This design was run with modified .lib files in place of the original ASAP7 PDK's. Gate delays, capacitances and power were changed (see the excerpt below), so these are not the results of the original ASAP7. The PDK's .lef, .gds and wire RC files are unchanged.

## src/rtl/regfile_pkg.sv

```systemverilog
// Shared types and constants for the register-file initiator: sequencer state
// encoding, port operation codes and RV32I sizing defaults.
package regfile_pkg;

    localparam int DEF_XLEN   = 32;
    localparam int DEF_REG_AW = 5;

    localparam logic REG_READ  = 1'b0;
    localparam logic REG_WRITE = 1'b1;

    localparam logic [DEF_REG_AW-1:0] REG_ZERO = '0;

    typedef enum logic [2:0] {
        ST_IDLE  = 3'd0,
        ST_WRITE = 3'd1,
        ST_READ1 = 3'd2,
        ST_READ2 = 3'd3,
        ST_RESP  = 3'd4
    } seq_state_t;

    // Earliest remaining step in the fixed order WRITE, READ1, READ2, RESP.
    function automatic seq_state_t first_step(input logic need_w,
                                              input logic need_r1,
                                              input logic need_r2);
        if (need_w)
            return ST_WRITE;
        else if (need_r1)
            return ST_READ1;
        else if (need_r2)
            return ST_READ2;
        else
            return ST_RESP;
    endfunction

endpackage

```

## src/rtl/regfile_access_sequencer.sv

```systemverilog
// Serialises an optional rd writeback plus rs1/rs2 operand reads onto a single
// register-file port. Build option REGSEQ_DEDUP_EN merges identical rs1/rs2 reads.
//
// state  | meaning
// IDLE   | ready for a request; port idle
// WRITE  | writing wdata to rd (one cycle)
// READ1  | reading rs1 into the response register
// READ2  | reading rs2 into the response register
// RESP   | operands valid, held until rsp_ready
module regfile_access_sequencer
    import regfile_pkg::*;
#(
    parameter int XLEN   = DEF_XLEN,
    parameter int REG_AW = DEF_REG_AW
) (
    input  logic              clk,
    input  logic              rst_n,
    input  logic              req_valid,
    output logic              req_ready,
    input  logic              req_we,
    input  logic [REG_AW-1:0] req_rd,
    input  logic [XLEN-1:0]   req_wdata,
    input  logic [REG_AW-1:0] req_rs1,
    input  logic [REG_AW-1:0] req_rs2,
    output logic              rsp_valid,
    input  logic              rsp_ready,
    output logic [XLEN-1:0]   rsp_rs1_data,
    output logic [XLEN-1:0]   rsp_rs2_data,
    output logic [XLEN-1:0]   reg_address,
    output logic [XLEN-1:0]   reg_input,
    output logic              reg_operation,
    input  logic [XLEN-1:0]   reg_output
);

`ifdef REGSEQ_DEDUP_EN
    localparam logic DEDUP = 1'b1;
`else
    localparam logic DEDUP = 1'b0;
`endif

    localparam logic [REG_AW-1:0] IDX_ZERO = REG_ZERO[REG_AW-1:0];

    seq_state_t state, state_nxt;

    logic [REG_AW-1:0] rd_q, rs1_q, rs2_q;
    logic [XLEN-1:0]   wdata_q;
    logic              need_r1_q, need_r2_q, dup_q;

    logic accept;
    logic need_w, need_r1, need_r2, dup;

    assign accept  = req_valid && req_ready;
    assign need_w  = req_we && (req_rd != IDX_ZERO);
    assign need_r1 = (req_rs1 != IDX_ZERO);
    assign dup     = DEDUP && need_r1 && (req_rs1 == req_rs2);
    assign need_r2 = (req_rs2 != IDX_ZERO) && !dup;

    always_ff @(posedge clk or negedge rst_n) begin
        if (!rst_n)
            state <= ST_IDLE;
        else
            state <= state_nxt;
    end

    always_comb begin
        state_nxt = state;
        case (state)
            ST_IDLE:  if (accept) state_nxt = first_step(need_w, need_r1, need_r2);
            ST_WRITE: state_nxt = first_step(1'b0, need_r1_q, need_r2_q);
            ST_READ1: state_nxt = first_step(1'b0, 1'b0, need_r2_q);
            ST_READ2: state_nxt = ST_RESP;
            ST_RESP:  if (rsp_ready) state_nxt = ST_IDLE;
            default:  state_nxt = ST_IDLE;
        endcase
    end

    // Port drive decodes straight from state so reset idles the port at once.
    always_comb begin
        req_ready     = 1'b0;
        rsp_valid     = 1'b0;
        reg_address   = '0;
        reg_input     = '0;
        reg_operation = REG_READ;
        case (state)
            ST_IDLE:  req_ready = 1'b1;
            ST_WRITE: begin
                reg_address   = {{(XLEN-REG_AW){1'b0}}, rd_q};
                reg_input     = wdata_q;
                reg_operation = REG_WRITE;
            end
            ST_READ1: reg_address = {{(XLEN-REG_AW){1'b0}}, rs1_q};
            ST_READ2: reg_address = {{(XLEN-REG_AW){1'b0}}, rs2_q};
            ST_RESP:  rsp_valid = 1'b1;
            default:  req_ready = 1'b0;
        endcase
    end

    always_ff @(posedge clk or negedge rst_n) begin
        if (!rst_n) begin
            rd_q         <= '0;
            rs1_q        <= '0;
            rs2_q        <= '0;
            wdata_q      <= '0;
            need_r1_q    <= 1'b0;
            need_r2_q    <= 1'b0;
            dup_q        <= 1'b0;
            rsp_rs1_data <= '0;
            rsp_rs2_data <= '0;
        end else begin
            if (state == ST_IDLE && accept) begin
                rd_q         <= req_rd;
                rs1_q        <= req_rs1;
                rs2_q        <= req_rs2;
                wdata_q      <= req_wdata;
                need_r1_q    <= need_r1;
                need_r2_q    <= need_r2;
                dup_q        <= dup;
                // Skipped reads resolve to x0; required ones get overwritten.
                rsp_rs1_data <= '0;
                rsp_rs2_data <= '0;
            end
            if (state == ST_READ1) begin
                rsp_rs1_data <= reg_output;
                if (dup_q)
                    rsp_rs2_data <= reg_output;
            end
            if (state == ST_READ2)
                rsp_rs2_data <= reg_output;
        end
    end

endmodule

```

## config.mk

```make
export PLATFORM = asap7
export DESIGN_NAME = regfile_access_sequencer
export DESIGN_NICKNAME = d
export VERILOG_FILES = /design/src/rtl/regfile_pkg.sv /design/src/rtl/regfile_access_sequencer.sv
export SDC_FILE = /design/constraint.sdc
export NUM_CORES = 1
export LEC_CHECK = 0
export BUFFER_PORTS_ARGS = -buffer_cell BUFx2_ASAP7_75t_R
export CAP_MARGIN = 15
export CORE_ASPECT_RATIO = 2
export CORE_UTILIZATION = 56
export CORNER = TC
export CTS_CLUSTER_SIZE = 10
export DETAILED_ROUTE_END_ITERATION = 6
export PLACE_DENSITY = 0.87
export REMOVE_ABC_BUFFERS = 1
export SLEW_MARGIN = 20
export SYNTH_ARGS = -nofsm -noshare
export SYNTH_HDL_FRONTEND = slang
export SYNTH_SLANG_ARGS = --single-unit
export TC_NLDM_LIB_FILES = /design/modified/asap7sc7p5t_AO_RVT_TT_nldm_211120.lib /design/modified/asap7sc7p5t_INVBUF_RVT_TT_nldm_220122.lib /design/modified/asap7sc7p5t_OA_RVT_TT_nldm_211120.lib /design/modified/asap7sc7p5t_SIMPLE_RVT_TT_nldm_211120.lib /design/modified/asap7sc7p5t_SEQ_RVT_TT_nldm_220123.lib
export TNS_END_PERCENT = 1
```

## constraint.sdc

```tcl
# times in ps, capacitances in fF
create_clock -name clk -period 590 [get_ports clk]
set_input_delay 147.5 -clock clk [delete_from_list [all_inputs] [get_ports clk]]
set_output_delay 147.5 -clock clk [all_outputs]
set_load 5 [all_outputs]
```

## asap7_excerpts/config.mk

```make
# Some lines of asap7/config.mk
# The design's config.mk overrides what is set with ?=.
export DONT_USE_CELLS          = *x1p*_ASAP7* *xp*_ASAP7*
export DONT_USE_CELLS          += SDF* ICG*
export IO_PLACER_H             ?= M4
export IO_PLACER_V             ?= M5
export PLACE_DENSITY ?= 0.60
export MIN_ROUTING_LAYER       ?= M2
export MIN_CLK_ROUTING_LAYER   ?= M4
export MAX_ROUTING_LAYER       ?= M7
```

## asap7_excerpts/tech.lef

```lef
# Some lines of asap7/lef/asap7_tech_1x_201209.lef
LAYER M2
  TYPE ROUTING ;
  DIRECTION HORIZONTAL ;
  WIDTH 0.018 ;
  PITCH 0.045 0.036 ;
END M2
LAYER M3
  TYPE ROUTING ;
  DIRECTION VERTICAL ;
  PITCH 0.036 ;
  WIDTH 0.018 ;
END M3
LAYER M4
  TYPE ROUTING ;
  DIRECTION HORIZONTAL ;
  PITCH 0.048 ;
  WIDTH 0.024 ;
END M4
LAYER M5
  TYPE ROUTING ;
  DIRECTION VERTICAL ;
  PITCH 0.048 ;
  WIDTH 0.024 ;
END M5
LAYER M6
  TYPE ROUTING ;
  DIRECTION HORIZONTAL ;
  PITCH 0.064 ;
  WIDTH 0.032 ;
END M6
LAYER M7
  TYPE ROUTING ;
  DIRECTION VERTICAL ;
  PITCH 0.064 ;
  WIDTH 0.032 ;
  TYPE ROUTING ;
  DIRECTION VERTICAL ;
END M7
# Some lines of asap7/lef/asap7sc7p5t_28_R_1x_220121a.lef
SITE asap7sc7p5t
  CLASS CORE ;
  SIZE 0.054 BY 0.270 ;
END asap7sc7p5t
```

## asap7_excerpts/setRC.tcl

```tcl
# Some lines of asap7/setRC.tcl
# Resistance in kohm and capacitance in fF, per um of wire. Final timing uses extracted values instead.
set_layer_rc -layer M2 -resistance 4.62311E-02 -capacitance 1.84542E-01
set_layer_rc -layer M3 -resistance 3.63251E-02 -capacitance 1.53955E-01
set_layer_rc -layer M4 -resistance 2.03083E-02 -capacitance 1.89434E-01
set_layer_rc -layer M5 -resistance 1.93005E-02 -capacitance 1.71593E-01
set_layer_rc -layer M6 -resistance 1.18619E-02 -capacitance 1.76146E-01
set_layer_rc -layer M7 -resistance 1.25311E-02 -capacitance 1.47030E-01
set_wire_rc -signal -resistance 3.23151E-02 -capacitance 1.73323E-01
set_wire_rc -clock -resistance 5.13971E-02 -capacitance 1.44549E-01
```

## asap7_excerpts/modified/cells.lib

```liberty
/* modified .lib (not the original values) */
/* Excerpt of the modified library that the flow read. It holds, for a selection of cell families,
   the type with the most instances after synthesis of run 1. It also covers part of the worst setup
   path after synthesis of run 1. Delay tables are given for some arcs of that path, cut to the rows
   and columns near its slews and loads. Further tables are examples, with their first few index
   points only. All files have the units and conditions of the first. Other cells, attributes and
   tables are omitted. */
/* /design/modified/asap7sc7p5t_AO_RVT_TT_nldm_211120.lib (modified) */
library (asap7sc7p5t_AO_RVT_TT_nldm_211120) {
  delay_model : table_lookup;
  capacitive_load_unit (1,ff);
  leakage_power_unit : "1pW";
  time_unit : "1ps";
  voltage_unit : "1V";
  nom_voltage : 0.7;
  lu_table_template (delay_template_7x7_x1) {
    variable_1 : input_net_transition;
    variable_2 : total_output_net_capacitance;
  }
  power_lut_template (power_template_7x7_x1) {
    variable_1 : input_transition_time;
    variable_2 : total_output_net_capacitance;
  }
  cell (AO21x1_ASAP7_75t_R) {
    area : 0.08748;
    leakage_power () {
      value : 310.612;
    }
    pin (Y) {
      direction : output;
      function : "(A1 * A2) + (B)";
      timing () {
        related_pin : "A1";
        timing_sense : positive_unate;
        timing_type : combinational;
        cell_rise (delay_template_7x7_x1) {
          index_1 ("5, 10, 20");
          index_2 ("0.72, 1.44, 2.88");
          values ( \
            "13.4628, 16.1052, 20.9067", \
            "14.3574, 16.9985, 21.7956", \
            "16.0006, 18.6445, 23.4514" \
          );
        }
      }
      internal_power () {
        related_pin : "B";
        when : "(!A1 * !A2)";
        rise_power (power_template_7x7_x1) {
          index_1 ("5, 10, 20");
          index_2 ("0.72, 1.44");
          values ( \
            "0.0808576, 0.0841008", \
            "0.0775296, 0.0805896", \
            "0.0742688, 0.0768478" \
          );
        }
      }
    }
    pin (A1) {
      direction : input;
      capacitance : 0.467061;
      rise_capacitance : 0.467061;
      fall_capacitance : 0.459882;
    }
    pin (A2) {
      direction : input;
      capacitance : 0.478817;
      rise_capacitance : 0.478817;
      fall_capacitance : 0.478472;
    }
    pin (B) {
      direction : input;
      capacitance : 0.479419;
      rise_capacitance : 0.474188;
      fall_capacitance : 0.479419;
    }
  }
}
/* /design/modified/asap7sc7p5t_INVBUF_RVT_TT_nldm_220122.lib (modified) */
library (asap7sc7p5t_INVBUF_RVT_TT_nldm_211120) {
  lu_table_template (delay_template_7x7_x1) {
    variable_1 : input_net_transition;
    variable_2 : total_output_net_capacitance;
  }
  cell (BUFx2_ASAP7_75t_R) {
    area : 0.0729;
    leakage_power () {
      value : 171.897;
    }
    pin (Y) {
      direction : output;
      function : "A";
      timing () {
        related_pin : "A";
        timing_sense : positive_unate;
        timing_type : combinational;
        cell_fall (delay_template_7x7_x1) {
          index_1 ("5, 10, 20");
          index_2 ("2.88, 5.76, 11.52");
          values ( \
            "21.5177, 26.7805, 36.4587", \
            "23.2247, 28.4881, 38.1668", \
            "26.8191, 32.0155, 41.7962" \
          );
        }
      }
    }
    pin (A) {
      direction : input;
      capacitance : 0.480851;
      rise_capacitance : 0.480851;
      fall_capacitance : 0.480807;
    }
  }
  cell (INVx1_ASAP7_75t_R) {
    area : 0.04374;
    leakage_power () {
      value : 68.0412;
    }
    pin (Y) {
      direction : output;
      function : "!A";
      timing () {
        related_pin : "A";
        timing_sense : negative_unate;
        timing_type : combinational;
        cell_fall (delay_template_7x7_x1) {
          index_1 ("40, 80, 160");
          index_2 ("0.72, 1.44, 2.88");
          values ( \
            "12.0748, 16.2186, 22.3707", \
            "15.7953, 21.5833, 30.2089", \
            "20.4918, 28.4274, 40.3726" \
          );
        }
      }
    }
    pin (A) {
      direction : input;
      capacitance : 0.526939;
      rise_capacitance : 0.526939;
      fall_capacitance : 0.5267;
    }
  }
}
/* /design/modified/asap7sc7p5t_OA_RVT_TT_nldm_211120.lib (modified) */
library (asap7sc7p5t_OA_RVT_TT_nldm_211120) {
  lu_table_template (delay_template_7x7_x1) {
    variable_1 : input_net_transition;
    variable_2 : total_output_net_capacitance;
  }
  cell (OA21x2_ASAP7_75t_R) {
    area : 0.10206;
    leakage_power () {
      value : 464.115;
    }
    pin (Y) {
      direction : output;
      function : "(A1 * B) + (A2 * B)";
      timing () {
        related_pin : "A1";
        timing_sense : positive_unate;
        timing_type : combinational;
        cell_rise (delay_template_7x7_x1) {
          index_1 ("5, 10, 20");
          index_2 ("1.44, 2.88");
          values ( \
            "22.5073, 26.4426", \
            "24.1302, 28.0628", \
            "27.6625, 31.5354" \
          );
        }
      }
    }
    pin (A1) {
      direction : input;
      capacitance : 0.560231;
      rise_capacitance : 0.552616;
      fall_capacitance : 0.560231;
    }
    pin (A2) {
      direction : input;
      capacitance : 0.59074;
      rise_capacitance : 0.589763;
      fall_capacitance : 0.59074;
    }
    pin (B) {
      direction : input;
      capacitance : 0.578381;
      rise_capacitance : 0.578381;
      fall_capacitance : 0.570762;
    }
  }
}
/* /design/modified/asap7sc7p5t_SIMPLE_RVT_TT_nldm_211120.lib (modified) */
library (asap7sc7p5t_SIMPLE_RVT_TT_nldm_211120) {
  lu_table_template (delay_template_7x7_x1) {
    variable_1 : input_net_transition;
    variable_2 : total_output_net_capacitance;
  }
  power_lut_template (power_template_7x7_x1) {
    variable_1 : input_transition_time;
    variable_2 : total_output_net_capacitance;
  }
  cell (AND2x2_ASAP7_75t_R) {
    area : 0.08748;
    leakage_power () {
      value : 378.959;
    }
    pin (Y) {
      direction : output;
      function : "(A * B)";
      timing () {
        related_pin : "A";
        timing_sense : positive_unate;
        timing_type : combinational;
        cell_rise (delay_template_7x7_x1) {
          index_1 ("5, 10");
          index_2 ("1.44, 2.88");
          values ( \
            "18.0519, 21.3806", \
            "19.1771, 22.4958" \
          );
        }
      }
    }
    pin (A) {
      direction : input;
      capacitance : 0.343161;
      rise_capacitance : 0.343161;
      fall_capacitance : 0.333773;
    }
    pin (B) {
      direction : input;
      capacitance : 0.373689;
      rise_capacitance : 0.373478;
      fall_capacitance : 0.373689;
    }
  }
  cell (NAND2x1_ASAP7_75t_R) {
    area : 0.08748;
    leakage_power () {
      value : 145.977;
    }
    pin (Y) {
      direction : output;
      function : "(!A) + (!B)";
      timing () {
        related_pin : "A";
        timing_sense : negative_unate;
        timing_type : combinational;
        cell_rise (delay_template_7x7_x1) {
          index_1 ("5, 10, 20");
          index_2 ("0.72, 1.44, 2.88");
          values ( \
            "12.1412, 15.6093, 22.3737", \
            "14.1482, 17.7302, 24.472", \
            "18.4283, 21.9428, 28.7681" \
          );
        }
      }
    }
    pin (A) {
      direction : input;
      capacitance : 0.970379;
      rise_capacitance : 0.970379;
      fall_capacitance : 0.934892;
    }
    pin (B) {
      direction : input;
      capacitance : 0.970524;
      rise_capacitance : 0.969066;
      fall_capacitance : 0.970524;
    }
  }
  cell (NOR2x1_ASAP7_75t_R) {
    area : 0.08748;
    leakage_power () {
      value : 210.901;
    }
    pin (Y) {
      direction : output;
      function : "(!A * !B)";
      timing () {
        related_pin : "B";
        timing_sense : negative_unate;
        timing_type : combinational;
        cell_rise (delay_template_7x7_x1) {
          index_1 ("20, 40");
          index_2 ("2.88, 5.76, 11.52");
          values ( \
            "26.8125, 40.7919, 68.5344", \
            "34.5471, 48.9147, 76.7286" \
          );
        }
      }
      internal_power () {
        related_pin : "B";
        rise_power (power_template_7x7_x1) {
          index_1 ("5, 10");
          index_2 ("0.72, 1.44, 2.88");
          values ( \
            "0.173342, 0.176739, 0.17918", \
            "0.167846, 0.173073, 0.174523" \
          );
        }
      }
    }
    pin (A) {
      direction : input;
      capacitance : 0.951292;
      rise_capacitance : 0.915556;
      fall_capacitance : 0.951292;
    }
    pin (B) {
      direction : input;
      capacitance : 0.966321;
      rise_capacitance : 0.966321;
      fall_capacitance : 0.963974;
    }
  }
  cell (OR3x1_ASAP7_75t_R) {
    area : 0.08748;
    pin (Y) {
      direction : output;
      function : "(A) + (B) + (C)";
      timing () {
        related_pin : "B";
        timing_sense : positive_unate;
        timing_type : combinational;
        cell_fall (delay_template_7x7_x1) {
          index_1 ("5, 10, 20, 40");
          index_2 ("0.72, 1.44, 2.88");
          values ( \
            "34.8364, 39.4071, 46.9227", \
            "36.2847, 40.8384, 48.3794", \
            "39.3269, 43.8826, 51.4193", \
            "45.0169, 49.628, 57.2266" \
          );
        }
      }
    }
    pin (A) {
      direction : input;
      capacitance : 0.437717;
      rise_capacitance : 0.437717;
      fall_capacitance : 0.436165;
    }
    pin (B) {
      direction : input;
      capacitance : 0.409266;
      rise_capacitance : 0.40089;
      fall_capacitance : 0.409266;
    }
    pin (C) {
      direction : input;
      capacitance : 0.409478;
      rise_capacitance : 0.40032;
      fall_capacitance : 0.409478;
    }
  }
  cell (OR4x1_ASAP7_75t_R) {
    area : 0.10206;
    leakage_power () {
      value : 119.916;
    }
    pin (Y) {
      direction : output;
      function : "(A) + (B) + (C) + (D)";
    }
    pin (A) {
      direction : input;
      capacitance : 0.441169;
      rise_capacitance : 0.441169;
      fall_capacitance : 0.438449;
    }
    pin (B) {
      direction : input;
      capacitance : 0.408373;
      rise_capacitance : 0.400395;
      fall_capacitance : 0.408373;
    }
    pin (C) {
      direction : input;
      capacitance : 0.405355;
      rise_capacitance : 0.397401;
      fall_capacitance : 0.405355;
    }
    pin (D) {
      direction : input;
      capacitance : 0.419752;
      rise_capacitance : 0.410546;
      fall_capacitance : 0.419752;
    }
  }
  cell (TIEHIx1_ASAP7_75t_R) {
    area : 0.04374;
    leakage_power () {
      value : 1.85889;
    }
    pin (H) {
      direction : output;
      function : "1";
    }
  }
}
/* /design/modified/asap7sc7p5t_SEQ_RVT_TT_nldm_220123.lib (modified) */
library (asap7sc7p5t_SEQ_RVT_TT_nldm_220123) {
  lu_table_template (delay_template_7x7) {
    variable_1 : input_net_transition;
    variable_2 : total_output_net_capacitance;
  }
  power_lut_template (passive_power_template_7x1) {
    variable_1 : input_transition_time;
  }
  cell (DFFASRHQNx1_ASAP7_75t_R) {
    area : 0.37908;
    leakage_power () {
      value : 753.129;
    }
    pin (QN) {
      direction : output;
      function : "IQN";
      timing () {
        related_pin : "CLK";
        timing_sense : non_unate;
        timing_type : rising_edge;
        cell_rise (delay_template_7x7) {
          index_1 ("5, 10");
          index_2 ("1.44, 2.88, 5.76, 11.52");
          values ( \
            "61.5551, 70.8517, 86.2285, 112.692", \
            "63.4332, 72.7361, 88.1139, 114.578" \
          );
        }
      }
    }
    pin (CLK) {
      direction : input;
      capacitance : 0.333287;
      rise_capacitance : 0.333287;
      fall_capacitance : 0.331989;
      internal_power () {
        when : "(!D * !RESETN * !SETN * !QN)";
        rise_power (passive_power_template_7x1) {
          index_1 ("5, 10, 20");
          values ( \
            "0.173559, 0.17167, 0.168498" \
          );
        }
      }
    }
    pin (D) {
      direction : input;
      capacitance : 0.404409;
      rise_capacitance : 0.404409;
      fall_capacitance : 0.402304;
    }
    pin (RESETN) {
      direction : input;
      capacitance : 0.532649;
      rise_capacitance : 0.532649;
      fall_capacitance : 0.530873;
    }
    pin (SETN) {
      direction : input;
      capacitance : 0.777204;
      rise_capacitance : 0.775613;
      fall_capacitance : 0.777204;
    }
    ff (IQN,IQNN) {
      clear : "!SETN";
      clocked_on : "CLK";
      next_state : "!D";
      preset : "!RESETN";
    }
  }
}
```

# results with the modified .lib
# Cells and area after synthesis of run 1, for the excerpt's cell types
# synth_cell_usage
cell_type,n,total_area_um2
DFFASRHQNx1,116,43.973
AO21x1,85,7.436
NOR2x1,80,6.998
INVx1,69,3.018
OA21x2,67,6.838
BUFx2,49,3.572
AND2x2,10,0.875
OR4x1,4,0.408
NAND2x1,4,0.350
OR3x1,4,0.350
TIEHIx1,1,0.044
types not in the excerpt (19),74,9.331
total,563,83.193

# Worst setup path after synthesis of run 1, arc by arc
# No wires, ideal clock.
# synth_launch
kind,register to output
launch_clk_at_ps,0.0
# synth_arcs
cell_type,arc,edges,input_transition_ps,load_cap_fF,cell_delay_ps,out_arrival_ps
DFFASRHQNx1,CLK -> QN,rise -> rise,0.0,3.90,74.4,74.4
INVx1,A -> Y,rise -> fall,52.1,1.30,16.9,91.4
OR3x1,B -> Y,fall -> fall,18.8,0.48,37.4,128.8
BUFx2,A -> Y,fall -> fall,13.8,4.21,27.0,155.8
BUFx2,A -> Y,fall -> fall,18.7,9.64,38.1,193.9
NOR2x1,B -> Y,fall -> rise,36.4,5.00,43.7,237.6
# synth_path_end
t_arrival_ps,237.6
required_ps,442.5
setup_slack_ps,204.9

# results with the modified .lib
==> results.yml, run 1 <==
clock_network:
  root_buffer: "BUFx4"
  hold_buffers: 0
  cts_htree_levels: 4
  cts_inserted_buffers: 17
  clk_latency_ps: 78
  cts.reportedPaths.clkPinSlew_ps: 12
  cts_tree: "done"
  cts_resized: 0
  clockBufferDepth: 2
  post-cts-setup-buffers: 0
  cts_sinks: 116
finish:
  diodes: 0
  final_cell_mix: "BUFx2, DFFASRHQNx1, TIEHIx1, AO21x1, NOR2x1"
  fill_cells: 729
  final_common_cell: "BUFx2"
  finalInstanceArea_um2: 105
  drive_gt1_frac: 0.362
  area_delta_synth_final_pct: 26.7
  utilization: 0.721
  nNetsFinal: 934
yosys:
  synth_seq_cells: 116
  synth_top_area_frac: 0.529
  yosys.area.top_type: "DFFASRHQNx1"
  synth_cells: 563
  synth_area_um2: 83.2
  avgSynthCellArea_um2: 0.148
  synth.distinct_cells: 30
  ys_seq_area_frac: 0.529
  yosysWarnings: 1
  synth_area_leaders: "DFFASRHQNx1, AO21x1, NOR2x1"
worst_setup_path:
  worstRegToRegCells: 7
  rr_startpoint: "state[0]"
  r2r_setup_slack_ps: 160
  arrival_ps: 389
  endpoint_kind: "output port"
  cpPeakStageDelay_ps: 85
  path_cells: "INVx1 > OR3x1 > BUFx3 > NOR2x1 > BUFx2"
  start_kind: "flop"
  worstReg2RegEnd: "rsp_rs2_data[12]"
  worstSetupPathType: "reg -> out"
  crit_slowest_cell: "DFFASRHQNx1"
  worstPathMaxFanout: 33
  crit_required_ps: 443
min_path:
  worstHoldEndpoint: "rsp_rs2_data[11]"
  hold_path.startpoint: "rsp_rs2_data[11]"
  hp-class: "reg -> reg"
  min_delay_path_depth: 2
floorplanning:
  ios: 215
  die_h_um: 19.2
  dieArea_um2: 204
  start_util: 0.570
  core_area_um2: 146
  die_w_um: 10.6
  rows: 63
sta:
  max-slew-margin-rel: 0.322
  min_period_ps: 537
  setup_viol: 0
  timing.hold.ws_ps: 78.5
  fin_crit_sh: 0.910
  clock_skew_ps: 4.11
  hold_viol_final: 0
  finalSetupTns_ps: 0
  fmax_ghz: 1.86
  worstMarginPinSlew_ps: 217
  drv_slew: 0
  rsz0062_at_grt: "false"
power_and_ir_drop:
  p_per_area_mw_per_mm2: 11000
  power_frac_comb: 0.564
  p_total_uw: 1160
  p_seq_frac: 0.284
  ir_worst_vdd_mv: 4.30
  swShare: 0.492
  clockPowerShare: 0.152
  p_int_uw: 588
  p_leak_uw: 0.144
  switchingPower_uw: 568
grt:
  grt_max_degree: 73
  grt_pass1_vias: 6129
  overflow: 0
  grt_usage: 0.115
  grt_first_pass_wirelength_um: 2950
drt:
  vias: 6038
  ant_nets: 0
  drt-m2-wl_um: 535
  via_per_inst: 6.11
  route.m3.wl_um: 978
  detail_route.wl_per_cell_um: 1.90
  first_pass_iters: 4
  post-route-drc-count: 0
  wl_um: 1880
  drtIter0Drc: 125
  routed-wl-m4_um: 182
place:
  detailed_place_hpwl_um: 1420
  numPortBuffers: 187
  place_area_um2: 101
  place_congestion: 0.564
outcome:
  outcome: "complete, no violations"
job:
  drv_cap: 0
-- synth_stat cells --
library cell    n
DFFASRHQNx1   116
AO21x1         85
NOR2x1         80
INVx1          69
OA21x2         67
BUFx2          49
OAI21x1        33
BUFx6f         15
AND2x2         10
OAI22x1         5
NAND2x1         4
OR3x1           4
OR4x1           4
AO21x2          3
AND3x1          2
BUFx12f         2
OR5x1           2
AND2x4          1
AO22x1          1
AO32x1          1
AOI21x1         1
BUFx4f          1
INVx3           1
INVx4           1
NAND2x2         1
NAND3x1         1
OR2x2           1
OR3x2           1
TIEHIx1         1
TIELOx1         1
-- through the flow --
| step | cells | worst slack [ps] |
|---|---|---|
| 2_1_floorplan | 637 | 28.9 |
| 3_3_place_gp | 957 | 157 |
| 3_5_place_dp | 957 | 141 |
| 4_1_cts | 989 | 57.1 |
| 5_1_grt | 989 | 37.8 |
| 6_report | 989 | 53.2 |
-- cell families after synthesis --
kind of cell           after synthesis  share of synthesized area
buffers and inverters              138                      0.115
flip-flops                         116                      0.529
AO/OA/AOI/OAI                      196                      0.235
AND/OR/NAND/NOR                    111                      0.121
other                                2                    0.00105
-- registers in the layout, indices dropped and copies added, names as in the netlist --
name	cells
need_r1_q	1
need_r2_q	1
rd_q	5
rs1_q	5
rs2_q	5
rsp_rs1_data	32
rsp_rs2_data	32
state	3
wdata_q	32
-- layout make-up --
| cell class | count | area, um2 | share of cell area |
|---|---|---|---|
| flip-flops and latches | 116 | 44.0 | 0.417 |
| multi-input cells | 307 | 29.6 | 0.280 |
| repair buffers | 194 | 14.4 | 0.136 |
| tie cells | 143 | 6.25 | 0.0594 |
| well taps | 126 | 3.67 | 0.0349 |
| clock buffers | 21 | 3.66 | 0.0347 |
| inverters | 71 | 3.18 | 0.0302 |
| clock inverters | 11 | 0.714 | 0.00678 |
-- power by group through the flow --
| stage | Combinational (uW) | Clock [uW] | Sequential [uW] |
|---|---|---|---|
| after global routing | 682 | 186 | 334 |
| after detailed placement | 649 | 0 | 331 |
| after CTS | 653 | 178 | 328 |
| after global placement | 636 | 0 | 328 |
| after floorplan | 522 | 0 | 318 |
| final | 652 | 176 | 328 |
-- critical path, delay by kind of cell (launching register included) --
kind / cells / cell delay (ps)
buf+inv: 3 / 145
flops: 1 / 85
simple gates: 2 / 68
-- per-layer routing --
metal / up-vias / share of wire / track usage
M7: - / 0 / 0
M6: 0 / 0 / 0
M5: 0 / 0.097 / 0.0722
M4: 163 / 0.097 / 0.0411
M3: 454 / 0.52 / 0.245
M2: 3204 / 0.28 / 0.206
M1: 2217 / - / -
-- how the worst max path moves through the flow --
stage	start	to	slack (ps)	cells after the start
CTS	state[1]	reg_input[19]	57	5
global placement	state[1]	reg_input[20]	157	5
global route	state[1]	reg_input[20]	38	5
detailed placement	state[1]	reg_input[19]	141	5
finish	state[1]	reg_input[19]	53	5
floorplan	state[1]	reg_input[0]	29	3
Power figures use the tool's default switching activity.
==> inputs of run 2 (changes only) <==
--- a/config.mk
+++ b/config.mk
@@ -12,6 +12,7 @@
 export CORNER = TC
 export CTS_CLUSTER_SIZE = 10
 export DETAILED_ROUTE_END_ITERATION = 6
+export GPL_TIMING_DRIVEN = 0
 export PLACE_DENSITY = 0.87
 export REMOVE_ABC_BUFFERS = 1
 export SLEW_MARGIN = 20
# results with the modified .lib
==> run 2 against run 1 <==
Compared with the run above: die area did not move; worst setup slack got worse by 9.6 ps; clock skew rose by 1.4 ps; hold slack got worse by 6.3 ps; global-route usage fell by 0.12 points; non-clock buffer count rose by 13; critical endpoint is now reg_input[25].
==> results.yml, run 2 (synthesized netlist as in run 1, its figures left out) <==
clock_network:
  hold_buffers: 0
  cts_tree: "done"
  cts_htree_levels: 4
  clockBufferDepth: 2
  clk_latency_ps: 79
  cts_resized: 0
  cts_sinks: 116
  cts_inserted_buffers: 17
  post-cts-setup-buffers: 0
  cts.reportedPaths.clkPinSlew_ps: 12
  root_buffer: "BUFx4"
finish:
  top_regs: "rsp_rs1_data (32), rsp_rs2_data (32), wdata_q (32)"
  final_common_cell: "BUFx2"
  drive_gt1_frac: 0.370
  diodes: 0
  area_delta_synth_final_pct: 30.3
  final_cell_mix: "BUFx2, DFFASRHQNx1, TIEHIx1, AO21x1, NOR2x1"
  nNetsFinal: 947
  multi_input_area_um2: 29.6
  fill_cells: 705
  regArea_um2: 44.0
power_and_ir_drop:
  p_per_area_mw_per_mm2: 11000
  ir_worst_vdd_mv: 4.55
  p_leak_uw: 0.152
  p_total_uw: 1190
min_path:
  hp-class: "in -> async"
sta:
  fmax_ghz: 1.83
  fin_crit_sh: 0.926
  min_period_ps: 546
  max-slew-margin-rel: 0.312
  hold_viol_final: 0
  drv_slew: 0
  worstMarginPinSlew_ps: 220
  setup_viol: 0
  layout_setup_ws_ps: 43.5
  clock_skew_ps: 5.54
  rsz0062_at_grt: "false"
worst_setup_path:
  worstSetupEndpoint: "reg_input[25]"
  rr_startpoint: "state[0]"
  cp-startpoint: "state[1]"
  endpoint_kind: "output port"
  worstReg2RegEnd: "wdata_q[0]"
  worstPathMaxFanout: 12
  start_kind: "flop"
  worstSetupPathType: "reg -> out"
  worstRegToRegCells: 8
  crit_required_ps: 443
  arrival_ps: 399
  r2r_setup_slack_ps: 180
job:
  drv_cap: 0
place:
  pre_cts_ws_ps: 131
  numPortBuffers: 187
  place_congestion: 0.572
  detailed_place_hpwl_um: 1460
floorplanning:
  dieArea_um2: 204
  rows: 63
  core_area_um2: 146
  start_util: 0.570
  die_h_um: 19.2
  ios: 215
  die_w_um: 10.6
drt:
  drtIter0Drc: 127
  detail_route.wl_per_cell_um: 1.89
  via_per_inst: 6.06
  drt-m2-wl_um: 536
  post-route-drc-count: 0
  first_pass_iters: 3
  vias: 6062
  route.m3.wl_um: 998
  routed-wl-m4_um: 192
  ant_nets: 0
  wl_um: 1890
outcome:
  outcome: "complete, no violations"
grt:
  grt_usage: 0.114
  grt_max_degree: 56
  grt_first_pass_wirelength_um: 2920
  grt_pass1_vias: 6078
  overflow: 0
-- run 2: cell count changes in the layout (fill, tap and decap cells not counted) --
| cell | delta |
|---|---|
| BUFx3 | -4 |
| INVx2 | -3 |
| BUFx5 | +4 |
| BUFx16f | +4 |
| BUFx6f | +14 |
| INVx3 | +1 |
| BUFx2 | -4 |
-- run 2: worst min-delay path by stage --
stage | startpoint | endpoint | slack, ps | depth (start not counted)
floorplan | rd_q[0] | rd_q[0] | 75 | 2
detailed placement | rsp_rs2_data[14] | rsp_rs2_data[14] | 78 | 2
finish | rst_n | rsp_rs1_data[1] | 72 | 1
global route | rst_n | rsp_rs1_data[1] | 68 | 1
global placement | rsp_rs2_data[2] | rsp_rs2_data[2] | 78 | 2
CTS | rst_n | rsp_rs1_data[16] | 70 | 1
-- run 2: area by class of cell --
cell class,instances,share of cell area
tie cells,143,0.0577
clock inverters,9,0.00565
clock buffers,22,0.0360
flip-flops and latches,116,0.406
inverters,71,0.0293
repair buffers,207,0.159
well taps,126,0.0339
multi-input cells,307,0.273
-- run 2: stage by stage --
stage	cells	hold WS, ps	cell area (um2)	utilization	TNS (ps)
after floorplan	637	75.5	83.0	-	0
after global placement	950	78.0	100	0.687	-835
after detailed placement	970	77.6	104	0.711	0
after CTS	1001	69.8	108	0.742	0
after global routing	1001	68.4	108	0.742	0
final	1001	72.2	108	0.742	0
-- run 2: power by group --
group	leakage, uW	total, uW	switching (uW)	internal, uW
combinational	0.0926	678	421	257
sequential	0.0514	328	76.2	252
clock	0.00801	183	77.9	105
-- run 2: routing by layer --
metal | vias up | track usage
M7 | - | 0
M3 | 449 | 0.247
M1 | 2242 | -
M4 | 150 | 0.0401
M2 | 3219 | 0.204
M6 | 0 | 0
M5 | 2 | 0.0653
-- run 2: critical path: stages (launching register included) --
cell	delay [ps]
DFFASRHQNx1	87
INVx1	46
OR3x1	74
BUFx6f	35
BUFx6f	24
NOR2x1	16
BUFx2	31
==> inputs of run 3 (changes only) <==
--- a/config.mk
+++ b/config.mk
@@ -8,12 +8,13 @@
 export BUFFER_PORTS_ARGS = -buffer_cell BUFx2_ASAP7_75t_R
 export CAP_MARGIN = 15
 export CORE_ASPECT_RATIO = 2
-export CORE_UTILIZATION = 56
+export CORE_UTILIZATION = 58
 export CORNER = TC
+export CTS_BUF_LIST = BUFx4_ASAP7_75t_R
 export CTS_CLUSTER_SIZE = 10
 export DETAILED_ROUTE_END_ITERATION = 6
 export GPL_TIMING_DRIVEN = 0
-export PLACE_DENSITY = 0.87
+export PLACE_DENSITY = 0.9
 export REMOVE_ABC_BUFFERS = 1
 export SLEW_MARGIN = 20
 export SYNTH_ARGS = -nofsm -noshare
# results with the modified .lib
==> run 3 against run 2 <==
Compared with the run above: global-route usage up 0.54 points; largest cell class unchanged; non-clock buffer count down 1; clock-buffer cell count down 4; clock skew down 1.4 ps; critical path depth unchanged; critical path type unchanged.
==> results.yml, run 3 (synthesized netlist as in run 1, its figures left out) <==
clock_network:
  cts_tree: "done"
  cts_htree_levels: 4
  cts.reportedPaths.clkPinSlew_ps: 19
  post-cts-setup-buffers: 0
  root_buffer: "BUFx4"
  clk_latency_ps: 70
  cts_sinks: 116
  clockBufferDepth: 2
  cts_resized: 0
  hold_buffers: 0
  cts_inserted_buffers: 17
floorplanning:
  die_h_um: 18.9
  core_area_um2: 141
  ios: 215
  start_util: 0.590
  die_w_um: 10.5
  rows: 62
  dieArea_um2: 198
drt:
  route.m3.wl_um: 1040
  drt-m2-wl_um: 559
  first_pass_iters: 3
  via_per_inst: 6.19
  detail_route.wl_per_cell_um: 1.93
  drtIter0Drc: 177
  post-route-drc-count: 0
  wl_um: 1930
  vias: 6186
  ant_nets: 0
  routed-wl-m4_um: 177
finish:
  area_delta_synth_final_pct: 27.8
  nNetsFinal: 946
  drive_gt1_frac: 0.365
  finalInstanceArea_um2: 106
  diodes: 0
  regArea_um2: 44.0
  final_common_cell: "BUFx2"
  multi_input_area_um2: 29.6
  final_cell_mix: "BUFx2, DFFASRHQNx1, TIEHIx1, AO21x1, NOR2x1"
  utilization: 0.754
  fill_cells: 700
  top_regs: "rsp_rs1_data (32), rsp_rs2_data (32), wdata_q (32)"
sta:
  worstMarginPinSlew_ps: 225
  max-slew-margin-rel: 0.295
  hold_viol_final: 0
  fmax_ghz: 1.82
  drv_slew: 0
  finalSetupTns_ps: 0
  setup_viol: 0
  rsz0062_at_grt: "false"
  clock_skew_ps: 4.11
  min_period_ps: 549
  fin_crit_sh: 0.931
worst_setup_path:
  endpoint_kind: "output port"
  worstRegToRegCells: 9
  path_cells: "INVx1 > OR3x1 > BUFx6f > BUFx6f > NOR2x1 > BUFx2"
  crit_required_ps: 443
  cp.buffers_inverters: 4
  critPathTopFamily: "buffers and inverters"
  start_kind: "flop"
  crit_slowest_cell: "DFFASRHQNx1"
  arrival_ps: 402
  worstPathMaxFanout: 12
  worstSetupPathType: "reg -> out"
  cpPeakStageDelay_ps: 87
  crit_path_frequent_cell: "BUFx6f"
  r2r_setup_slack_ps: 149
  worstReg2RegEnd: "rsp_rs2_data[15]"
  rr_startpoint: "state[0]"
min_path:
  hp-class: "reg -> reg"
  hold_path.startpoint: "rsp_rs2_data[24]"
  worstHoldEndpoint: "rsp_rs2_data[24]"
  min_delay_path_depth: 2
place:
  numPortBuffers: 187
  place_congestion: 0.551
  detailed_place_hpwl_um: 1480
  place_area_um2: 104
job:
  drv_cap: 0
grt:
  grt_pass1_vias: 6127
  grt_first_pass_wirelength_um: 3030
  overflow: 0
  grt_max_degree: 55
  grt_usage: 0.119
power_and_ir_drop:
  ir_worst_vdd_mv: 4.29
  p_per_area_mw_per_mm2: 10600
  p_leak_uw: 0.147
  p_total_uw: 1120
outcome:
  outcome: "complete, no violations"
## run 3: worst max path at each step
stage	cells past startpoint	slack, ps	start	to
5_1_grt	6	20	state[1]	reg_input[8]
3_5_place_dp	6	117	state[1]	reg_input[25]
2_1_floorplan	3	29	state[1]	reg_input[0]
6_report	6	41	state[1]	reg_input[24]
4_1_cts	6	38	state[1]	reg_input[8]
3_3_place_gp	2	-35	state[0]	rsp_rs2_data[15]
## run 3: area by class of cell
cell class	instances	area share
tap	124	0.0340
multi-input combinational	307	0.278
inverter	71	0.0299
sequential	116	0.413
timing repair buffer	206	0.161
clock buffer	18	0.0173
tie	143	0.0588
clock inverter	14	0.00768
## run 3: report_power, final
group | internal, uW | leakage, uW | switching [uW] | total, uW
Clock | 45.8 | 0.00366 | 69.6 | 115
Sequential | 251 | 0.0514 | 76.2 | 327
Combinational | 256 | 0.0921 | 424 | 681
Total | 553 | 0.147 | 570 | 1120
## run 3: tightest hold or removal path, cell delays in order (launching register included)
cell         delay (ps)
DFFASRHQNx1          65
OAI21x1              11
OA21x2               17
## run 3: metrics by stage
| stage | worst slack [ps] | std cells | hold slack [ps] |
|---|---|---|---|
| after global placement | -34.6 | 948 | 78.0 |
| after global routing | 20.4 | 999 | 79.1 |
| after CTS | 38.3 | 999 | 76.9 |
| final | 40.5 | 999 | 76.7 |
| after detailed placement | 117 | 967 | 77.2 |
| after floorplan | 28.9 | 637 | 75.5 |
## run 3: metal layers
| metal | share of wire | global-route usage | vias up |
|---|---|---|---|
| M6 | 0 | 0 | 0 |
| M7 | 0 | 0 | - |
| M2 | 0.29 | 0.216 | 3326 |
| M4 | 0.092 | 0.0336 | 145 |
| M5 | 0.079 | 0.0641 | 0 |
| M1 | - | - | 2241 |
| M3 | 0.54 | 0.267 | 474 |
